$ cat config.mk
export PLATFORM = ihp-sg13g2
export DESIGN_NAME = exe_mem_skid
export DESIGN_NICKNAME = d
export VERILOG_FILES = /design/src/rtl/exe_mem_skid_pkg.sv /design/src/rtl/exe_mem_skid_buf.sv /design/src/rtl/exe_mem_skid.sv
export SDC_FILE = /design/constraint.sdc
export NUM_CORES = 1
export LEC_CHECK = 0
export BUFFER_PORTS_ARGS = -buffer_cell sg13g2_buf_2
export CAP_MARGIN = 0
export CORE_UTILIZATION = 45
export CTS_CLUSTER_DIAMETER = 150
export DETAILED_ROUTE_END_ITERATION = 12
export PLACE_DENSITY_LB_ADDON = 0.1
export SYNTH_ARGS = -nofsm -noshare
export SYNTH_HDL_FRONTEND = slang
export SYNTH_SLANG_ARGS = --single-unit
$ cat constraint.sdc
create_clock -name clk -period 4.8 [get_ports clk]
set_input_delay 0.24 -clock clk [delete_from_list [all_inputs] [get_ports clk]]
set_output_delay 0.24 -clock clk [all_outputs]
set_load 0.03 [all_outputs]
$ cat src/rtl/exe_mem_skid_pkg.sv
// Shared defaults and types for the EXE/MEM pipeline register and the
// reusable skid buffer.
package exe_mem_skid_pkg;

    localparam int unsigned EXE_WIDTH = 32;
    localparam int unsigned EXE_CNT_W = 16;
    localparam logic [EXE_WIDTH-1:0] EXE_NOP = '0;

    typedef enum logic [1:0] {
        ST_EMPTY = 2'd0,
        ST_ONE   = 2'd1,
        ST_FULL  = 2'd2
    } skid_state_t;

endpackage

$ cat src/rtl/exe_mem_skid_buf.sv
// Generic two-entry skid buffer with valid/ready handshake and synchronous
// flush. in_ready and out_valid are registered decodes of the state.
module pipe_skid_buf
    import exe_mem_skid_pkg::*;
#(
    parameter int unsigned DW = 8
) (
    input  logic          clk,
    input  logic          rst,
    input  logic          flush,
    input  logic          in_valid,
    output logic          in_ready,
    input  logic [DW-1:0] in_data,
    output logic          out_valid,
    input  logic          out_ready,
    output logic [DW-1:0] out_data
);

    skid_state_t   state;
    logic [DW-1:0] main_q;
    logic [DW-1:0] skid_q;
    logic          xfer_in;
    logic          xfer_out;

    assign xfer_in  = in_valid && in_ready;
    assign xfer_out = out_valid && out_ready;
    assign out_data = main_q;

    // State machine, storage and registered handshake outputs
    always_ff @(posedge clk or posedge rst) begin
        if (rst) begin
            state     <= ST_EMPTY;
            main_q    <= '0;
            skid_q    <= '0;
            in_ready  <= 1'b1;
            out_valid <= 1'b0;
        end else if (flush) begin
            state     <= ST_EMPTY;
            in_ready  <= 1'b1;
            out_valid <= 1'b0;
        end else begin
            case (state)
                ST_EMPTY: begin
                    if (xfer_in) begin
                        main_q    <= in_data;
                        state     <= ST_ONE;
                        out_valid <= 1'b1;
                    end
                end
                ST_ONE: begin
                    if (xfer_in && xfer_out) begin
                        main_q <= in_data;
                    end else if (xfer_in) begin
                        skid_q   <= in_data;
                        state    <= ST_FULL;
                        in_ready <= 1'b0;
                    end else if (xfer_out) begin
                        state     <= ST_EMPTY;
                        out_valid <= 1'b0;
                    end
                end
                ST_FULL: begin
                    if (xfer_out) begin
                        main_q   <= skid_q;
                        state    <= ST_ONE;
                        in_ready <= 1'b1;
                    end
                end
                default: begin
                    state     <= ST_EMPTY;
                    in_ready  <= 1'b1;
                    out_valid <= 1'b0;
                end
            endcase
        end
    end

endmodule

$ cat src/rtl/exe_mem_skid.sv
// EXE->MEM pipeline register: packs the payload into the skid buffer,
// substitutes NOP on IR when idle and counts back-pressure cycles.
module exe_mem_skid
    import exe_mem_skid_pkg::*;
#(
    parameter int unsigned          WIDTH = EXE_WIDTH,
    parameter logic [WIDTH-1:0]     NOP   = WIDTH'(EXE_NOP),
    parameter int unsigned          CNT_W = EXE_CNT_W
) (
    input  logic               clk,
    input  logic               rst,
    input  logic               flush,
    input  logic               in_valid,
    output logic               in_ready,
    input  logic [WIDTH-1:0]   IR_in,
    input  logic [WIDTH-3:0]   PC_in,
    input  logic [WIDTH-1:0]   Z_in,
    input  logic [WIDTH-1:0]   Addr_in,
    output logic               out_valid,
    input  logic               out_ready,
    output logic [WIDTH-1:0]   IR_out,
    output logic [WIDTH-3:0]   PC_out,
    output logic [WIDTH-1:0]   Z_out,
    output logic [WIDTH-1:0]   Addr_out,
    output logic [CNT_W-1:0]   stall_cnt
);

    localparam int unsigned DW = 4 * WIDTH - 2;

    logic [DW-1:0]    in_data;
    logic [DW-1:0]    out_data;
    logic [WIDTH-1:0] ir_q;

    assign in_data = {IR_in, PC_in, Z_in, Addr_in};
    assign {ir_q, PC_out, Z_out, Addr_out} = out_data;

    pipe_skid_buf #(
        .DW (DW)
    ) u_buf (
        .clk       (clk),
        .rst       (rst),
        .flush     (flush),
        .in_valid  (in_valid),
        .in_ready  (in_ready),
        .in_data   (in_data),
        .out_valid (out_valid),
        .out_ready (out_ready),
        .out_data  (out_data)
    );

    // Idle slots present the NOP encoding to MEM
    always_comb begin
        IR_out = out_valid ? ir_q : NOP;
    end

    // Saturating count of cycles where MEM holds off a valid entry
    always_ff @(posedge clk or posedge rst) begin
        if (rst) begin
            stall_cnt <= '0;
        end else if (out_valid && !out_ready && (stall_cnt != '1)) begin
            stall_cnt <= stall_cnt + 1'b1;
        end
    end

endmodule
# After elaboration in Yosys (flattened, before gate mapping)
# Cells that the tools add are included.
# word_totals
regBits	272
input_bits	131
word_cells	60
# classes
n_addsub	1
n_eq_ne	15
muxes	23
bitwise	2
n_reduce_logical	13
# ops
op	count
two-way mux 126 bit	3
case mux 126 bit (3 select lines)	1
two-way mux 32 bit	1
adder 16 x 1 -> 16 bit (second input constant)	1
!= test 16 bit (second input constant)	1
two-way mux 2 bit	6
!= test 3 x 2 -> 1 bit (second input constant)	4
AND reduction 4 bit	3
AND reduction 5 bit	2
two-way mux 1 bit	9
!= test 2 x 1 -> 1 bit (second input constant)	3
!= test 3 bit (second input constant)	2
case mux 1 bit (3 select lines)	2
case mux 2 bit (3 select lines)	1
logical AND 1 bit	5
!= test 2 bit (second input constant)	2
!= test 4 x 2 -> 1 bit (second input constant)	1
nonzero test 3 bit	1
== test 2 x 1 -> 1 bit (second input constant)	1
== test 2 bit (second input constant)	1
logical NOT 2 bit	1
inverter 1 bit	2
logical NOT 1 bit	1

# Logic depth before layout (Yosys ltp)
# Gate-level depths: netlist (run 1).
# depth
depth_word	6
depth_mapped	8
mapped_depth_nobuf	4

# By module
# A second synthesis (run 1) with hierarchy kept.
# hier_totals
hier_cells	823
area_unflattened_um2	22124.7
# modules_own_cells
mod	instances	cells_per_inst	area_each_um2
pipe_skid_buf	1	709	20372.0
exe_mem_skid	1	114	1752.7

# Least setup slack after synthesis (run 1)
# Ideal clock, no wire load.
# synth_timing
path_type	register to register
startpoint	register u_buf.out_valid
endpoint	register stall_cnt[14]
setup_time_ns	0.120
t_arrival_ns	1.035
setup_slack_ns	3.645
path_stages_with_launch	8
path_buffers	3
path_cell_list	dfrbpq_1 buf_8 nand3b_1 buf_4 nor3_2 buf_8 nand3_1 mux2_1
# synth_via
elab_chain_cells	2
# synth_lines
item	line	text
start: declaration	exe_mem_skid_buf.sv:14	output logic out_valid,
start signal: assignment	exe_mem_skid_buf.sv:36	out_valid <= 1'b0;
start signal: assignment	exe_mem_skid_buf.sv:40	out_valid <= 1'b0;
start signal: assignment	exe_mem_skid_buf.sv:47	out_valid <= 1'b1;
logical AND 1 bit (2 in series)	exe_mem_skid.sv:60	end else if (out_valid && !out_ready && (stall_cnt != '1)) begin
end signal: assignment	exe_mem_skid.sv:61	stall_cnt <= stall_cnt + 1'b1;
end: declaration	exe_mem_skid.sv:25	output logic [CNT_W-1:0] stall_cnt
# No other way between the ends.
# A chain may end at the register's enable or synchronous reset.

# Worst setup path after layout (run 1)
# layout_timing
startpoint	register u_buf.state[1]
endpoint	register u_buf.main_q[75] (netlist: u_buf.out_data[75])
# layout_via
elab_chain_cells	3
# layout_lines
item	line	text
start: declaration	exe_mem_skid_buf.sv:19	skid_state_t state;
start signal: assignment	exe_mem_skid_buf.sv:32	state <= ST_EMPTY;
start signal: assignment	exe_mem_skid_buf.sv:38	state <= ST_EMPTY;
start signal: assignment	exe_mem_skid_buf.sv:46	state <= ST_ONE;
== test 2 bit (tied with other cells)	exe_mem_skid_buf.sv:42	case (state)
!= test 2 x 1 -> 1 bit (no line) or nonzero test 3 bit (tied branches)	-	
AND reduction 5 bit (no line)	-	
end signal: assignment	exe_mem_skid_buf.sv:45	main_q <= in_data;
end signal: assignment	exe_mem_skid_buf.sv:52	main_q <= in_data;
end signal: assignment	exe_mem_skid_buf.sv:64	main_q <= skid_q;
end: declaration	exe_mem_skid_buf.sv:20	logic [DW-1:0] main_q;
# Parallel ways exist; a longest one is shown, timed or not.

==> results of run 1 <==
## cell type report
class | instances | area [µm²]
Multi-Input combinational cell | 489 | 7980
Timing Repair Buffer | 380 | 3260
Sequential cell | 272 | 13300
Inverter | 9 | 50.8
Fill cell | 2611 | 23700
Clock buffer | 49 | 2030
## logic make-up (layout without fill, tap and decap cells)
logic type / count (synthesis) / after routing / synth area share
muxes: 380 / 380 / 0.300
DFF: 272 / 272 / 0.579
buffers and inverters: 155 / 438 / 0.0740
and+or+nand+nor: 84 / 84 / 0.0353
AOI/OAI and AO/OA: 19 / 19 / 0.00804
xor gates and xnor gates: 6 / 6 / 0.00379
## per-stage QoR
stage	instance area, µm²	hold WS, ns	setup slack, ns	util	cells
global placement	24600	0.290	2.72	0.489	1150
detailed placement	24600	0.291	2.67	0.489	1150
finish	26600	0.117	2.69	0.529	1199
floorplan	23000	0.297	2.03	-	916
global route	26600	0.0893	2.50	0.529	1199
CTS	26600	0.0935	2.66	0.529	1199
## sequential cells by signal, indices dropped and copies added (netlist names)
register         cells
stall_cnt           16
u_buf.out_data     126
u_buf.state          2
u_buf.skid_q       126
u_buf.out_valid      1
u_buf.in_ready       1
## final timing paths
| kind | start | endpoint | slack, ns |
|---|---|---|---|
| worst max-delay path | u_buf.state[1]$_DFFE_PP0P_ | u_buf.out_data[75]$_DFFE_PP0P_ | 2.69 |
| worst min-delay path | flush | u_buf.out_valid$_DFFE_PP0P_ | 0.12 |
| worst max register to register | u_buf.state[1]$_DFFE_PP0P_ | u_buf.out_data[75]$_DFFE_PP0P_ | 2.69 |
| worst min register to register | stall_cnt[0]$_DFFE_PP0P_ | stall_cnt[0]$_DFFE_PP0P_ | 0.30 |
| max in group asynchronous | rst | stall_cnt[9]$_DFFE_PP0P_ | 3.29 |
| min in group asynchronous | rst | u_buf.skid_q[92]$_DFFE_PP0P_ | 0.21 |
## cells in the mapped netlist, types with 2 or more instances
cell	instances	area [µm²]
mux2_1	380	6890
dfrbpq_1	272	13300
buf_1	98	711
and2_1	39	354
buf_8	18	425
buf_2	13	118
buf_4	12	174
a21oi_1	9	81.6
inv_1	9	49.0
nor2_1	9	65.3
nand3_1	7	63.5
nand2_1	6	43.5
nand4_1	6	65.3
o21ai_1	6	54.4
buf_16	5	227
xnor2_1	4	58.1
and3_1	3	38.1
nand3b_1	3	38.1
a22oi_1	2	21.7
nor2b_2	2	25.4
nor3_1	2	18.1
nor4_2	2	43.5
xor2_1	2	29.0
## worst register-to-register path, stage delays in order (launching register included)
cell and delay [ns]:
dfrbpq_1 0.23, nor2b_2 0.21, buf_1 0.23, buf_1 0.24, buf_1 0.25, buf_1 0.24
buf_1 0.25, mux2_1 0.22, mux2_1 0.12
## power by group through the flow
stage               Sequential, mW  Clock (mW)  Combinational (mW)
floorplan                     4.76           0                1.42
global placement              4.88           0                1.73
detailed placement            4.87           0                1.75
CTS                           4.86        2.03                1.75
global route                  4.94        2.11                1.86
finish                        4.84        2.01                1.73
## metal layers
metal   vias to the layer above  part of all wire  track usage
Metal1                     3904                 -            -
Metal2                     3408              0.51        0.175
Metal3                       17              0.49        0.136
Metal4                        0            0.0029            0
Metal5                        -                 0            0
==> flow_summary.toml, run 1 <==
[global_routing]
grt_pass1_vias = 8458
grt_max_degree = 9
antenna_found_initial = 0
overflow = 0
grt_pass1_wl_um = 61000
groute.usage.overall = 0.0768

[sta]
grt_setup_unrepaired = "no"
finalSetupViolCount = 0
fin_crit_ns = 2.11
fin_crit_sh = 0.439
final_max_slew_viol_count = 0
hold_violations = 0
slew_headroom = 0.873
fin_tns_setup_ns = 0
drv_fanout = 0
skew_ns = 0.00302
tightest_slew_ns = 0.317
max_freq_mhz = 475

[pwr]
powerDensity_nw_per_um2 = 322
swShare = 0.218
p_seq_frac = 0.565
finalPower_mw = 8.58
p_sw_mw = 1.87
p_clk_frac = 0.234
ir_drop_v = 0.00228
leakage_nw = 1700
p_int_mw = 6.71
combPwrFrac = 0.201

[place]
place.gp.congestion = 0.537
io_buffers = 274
place_hpwl_um = 31600

[cts]
holdBufCountCts = 0
cts_max_path_buffers = 3
clkTransAtPathRegs_ns = 0.03
cts_resized = 0
h-tree-depth = 3
postCtsSetupBuffers = 0
cts_tree = "built"
cts-buffers-inserted = 43
clk_latency_ns = 0.30
clock-root-buffer = "buf_8"
clock_sink_count = 272

[yosys]
ys_ff_latch = 272
synthFlopType = "dfrbpq_1"
synth.distinct_cells = 30
synthCells = 916
synth_nets = 1047
synth_area_um2 = 23000
avgSynthCellArea_um2 = 25.1
ys_seq_area_frac = 0.579
yosysWarnings = 1

[finish]
fin_nets = 1326
final_cell_mix = "mux2_1 (380), buf_2 (274), dfrbpq_1 (272)"
drive_above_1_share = 0.275
area_growth_syn_to_layout_pct = 15.8
num_antenna_cells = 0
final_common_cell = "mux2_1"

[floorplanning]
dieArea_um2 = 68200
die_height_um = 261
pin_count = 275
start_util = 0.457
taps = 0
fp.coreArea_um2 = 50300
die_w_um = 261
rows = 59

[setup_path]
startpoint_type = "flip-flop"
slowest_delay_ns = 0.25
crit_fanout = 8
end_kind = "flip-flop"
crit_top_cell = "buf_1"
path_cells = "nor2b_2 > buf_1 > buf_1 > buf_1 > buf_1 > buf_1 > mux2_1 > mux2_1"
reg2reg_depth = 8
cp.required_ns = 4.98
critPathTopFamily = "buffers and inverters"
cp.arrival_ns = 2.29
worstSetupPathType = "reg -> reg"
path_buf_inv = 5
path_depth = 8
cpMaxStageDelayCell = "buf_1"

[detailed_routing]
via_per_inst = 6.11
wl_metal4_um = 117
drtAntennaViolNets = 0
drc = 0
dr_total_vias = 7329
wl_um = 40400
first_iter_violations = 158
drt_pass1_iterations = 4
wl_metal2_um = 20600
wl_metal3_um = 19700
wl_per_cell_um = 33.7

[hold_path]
holdPathStages = 2
hold_class = "in -> reg"

[job]
max_cap_viol_count = 0

[status]
status = "finished clean"
Note: power is estimated with default switching activity, not from simulation.
==> inputs of run 2 (changes only) <==
--- a/config.mk
+++ b/config.mk
@@ -5,6 +5,7 @@
 export SDC_FILE = /design/constraint.sdc
 export NUM_CORES = 1
 export LEC_CHECK = 0
+export ABC_AREA = 1
 export BUFFER_PORTS_ARGS = -buffer_cell sg13g2_buf_2
 export CAP_MARGIN = 0
 export CORE_UTILIZATION = 45
==> constraint.sdc (replaced) <==
create_clock -name clk -period 2.15 [get_ports clk]
set_input_delay 0.1075 -clock clk [delete_from_list [all_inputs] [get_ports clk]]
set_output_delay 0.1075 -clock clk [all_outputs]
set_load 0.03 [all_outputs]
==> run 2 against run 1 <==
  * Worst setup slack lost 2.5 ns
  * Synthesized cell count up 67%
  * Critical path type unchanged
  * Cell count rose by 62%
  * Core utilization up 5.0 points
  * Global-route usage increased by 1.3 points
  * Design area up 9.8%
  * Fmax increased by 10%
  * Sequential cell count unchanged
  * Clock skew grew 0.0032 ns
  * Sequential power grew 120%
  * Non-clock buffer count grew 178
  * Wire length grew 16%
==> flow_summary.toml, run 2 <==
[sta]
skew_ns = 0.00626
slew_headroom = 0.845
finalSetupViolCount = 0
tightest_slew_ns = 0.388
drv_fanout = 0
fin_tns_setup_ns = 0
fin_crit_ns = 1.91
grt_setup_unrepaired = "no"
whs_ns = 0.0209
hold_violations = 0
max_freq_mhz = 524
setup_ws_ns = 0.241
final_max_slew_viol_count = 0
fin_crit_sh = 0.888

[floorplanning]
die_height_um = 262
fp.coreArea_um2 = 50400
rows = 59
die_w_um = 262
taps = 0
start_util = 0.458
dieArea_um2 = 68400
pin_count = 275

[finish]
area_growth_syn_to_layout_pct = 26.6
final_cell_mix = "buf_2 (292), dfrbpq_1 (272), nor2_1 (260)"
final_common_cell = "buf_2"
num_antenna_cells = 0
drive_above_1_share = 0.191
fin_nets = 2074

[cts]
cts_resized = 0
cts_tree = "built"
h-tree-depth = 3
clock-root-buffer = "buf_8"
clock_sink_count = 272
cts-buffers-inserted = 43
cts_max_path_buffers = 3
clk_latency_ns = 0.30
clkTransAtPathRegs_ns = 0.03

[global_routing]
antenna_found_initial = 0
grt_max_degree = 9
grt_pass1_vias = 10900
overflow = 0
grt_pass1_wl_um = 73600
groute.usage.overall = 0.0897

[detailed_routing]
wl_per_cell_um = 24.2
first_iter_violations = 486
drc = 0
wl_metal4_um = 500
top_layer = "Metal4"
wl_metal2_um = 25800
drt_pass1_iterations = 4
wl_metal3_um = 20700
wl_um = 47100
drtAntennaViolNets = 0
via_per_inst = 5.45
dr_total_vias = 10600

[setup_path]
startpoint_type = "flip-flop"
cp.required_ns = 2.34
end_kind = "flip-flop"
crit_fanout = 7
worstSetupPathType = "reg -> reg"
rrSetupSlack_ns = 0.24
cp.arrival_ns = 2.09

[yosys]
synth_nets = 1658
synth-compound-area-share = 0.154
yosys.area_share.xor_xnor = 0.00440
synth.distinct_cells = 22
synth_area_um2 = 23100
yosysMostFrequentCell = "dfrbpq_1"
yosys.area_share.simple = 0.163
avgSynthCellArea_um2 = 15.1
yosysWarnings = 1
netlist_top_cells_count = "dfrbpq_1 (272), nor2_1 (260), a21oi_1 (257)"
synthTopCellsByArea = "dfrbpq_1 (58%), a21oi_1 (10%), nor2_1 (8.2%)"
ys_ff_latch = 272
synth_top_area_share = 0.577
synth_comb_area_leader = "simple AND/OR/NAND/NOR gates"
synth_top_area_cell = "dfrbpq_1"
muxShareOfSynthArea = 0.000785
ys_seq_area_frac = 0.577
synthFlopType = "dfrbpq_1"
synthCells = 1527

[pwr]
powerDensity_nw_per_um2 = 680
finalPower_mw = 19.9
ir_drop_v = 0.00819
leakage_nw = 1530

[job]
max_cap_viol_count = 0

[status]
status = "finished clean"

[place]
io_buffers = 274
place_hpwl_um = 36200
place.gp.congestion = 0.535
post-place-ws_ns = 0.187

[hold_path]
hold_class = "in -> reg"
## run 2: changes by cell type after synthesis, sizes merged, moves of 3 or more
cell    before  now
a21oi       10  257
and2        39    1
buf        146  187
inv          9  175
mux2       380    1
nand2        6  202
nand3        7   19
nand3b       3    0
nand4        6    1
nor2         9  261
o21ai        6  133
## run 2: worst paths after layout
check                                             start                             end  cells past startpoint
min in group asynchronous                           rst    u_buf.skid_q[68]$_DFFE_PP0P_                      3
hold / removal                                  Z_in[1]    u_buf.skid_q[33]$_DFFE_PP0P_                      3
hold reg to reg            u_buf.skid_q[47]$_DFFE_PP0P_    u_buf.skid_q[47]$_DFFE_PP0P_                      2
setup / recovery               stall_cnt[0]$_DFFE_PP0P_        stall_cnt[0]$_DFFE_PP0P_                     11
setup reg to reg               stall_cnt[0]$_DFFE_PP0P_        stall_cnt[0]$_DFFE_PP0P_                     11
max in group asynchronous                           rst  u_buf.out_data[19]$_DFFE_PP0P_                      6
## run 2: repair_timing
action,in CTS,in global routing
hold endpoints to repair,95,2
endpoints found under the setup margin,0,7
setup buffers,0,1
hold buffers,95,2
## run 2: layout make-up
class	instances	area, µm²
multi-input cells	893	7430
repair buffers	558	5500
clock buffers	49	2030
inverters	175	958
fillers	2687	21200
flip-flops and latches	272	13300
## run 2: critical path: stages (launching register included)
cell      delay, ns
dfrbpq_1       0.24
nand2_2        0.10
nor3_2         0.16
nand4_1        0.21
nor3_2         0.17
nand3_1        0.22
nor3_2         0.12
nand3_1        0.14
buf_1          0.16
buf_1          0.15
nand3_1        0.07
nand2_2        0.05
## run 2: cell families (layout without fill, tap and decap cells)
kind of cell              count (synthesis)  after routing
AOI/OAI and AO/OA                       391            391
and+or+nand+nor                         494            494
xor gates and xnor gates                  7              7
muxes                                     1              1
buffers and inverters                   362            782
DFF                                     272            272
## run 2: metal layers
metal | track usage | vias to the layer above
Metal5 | 0 | -
Metal4 | 0 | 0
Metal3 | 0.143 | 81
Metal2 | 0.224 | 4725
Metal1 | - | 5806
## run 2: where the power goes
part	switching (mW)	total, mW	internal, mW
Combinational	3.02	4.75	1.73
Clock	1.50	4.50	3.00
Sequential	0.759	10.6	9.87
## run 2: metrics by stage
stage	instances	instance area, µm²	utilization
after floorplan	1527	23100	-
after global placement	1800	25600	0.508
after detailed placement	1800	25600	0.508
after CTS	1944	29200	0.579
after global routing	1947	29200	0.580
final	1947	29200	0.580
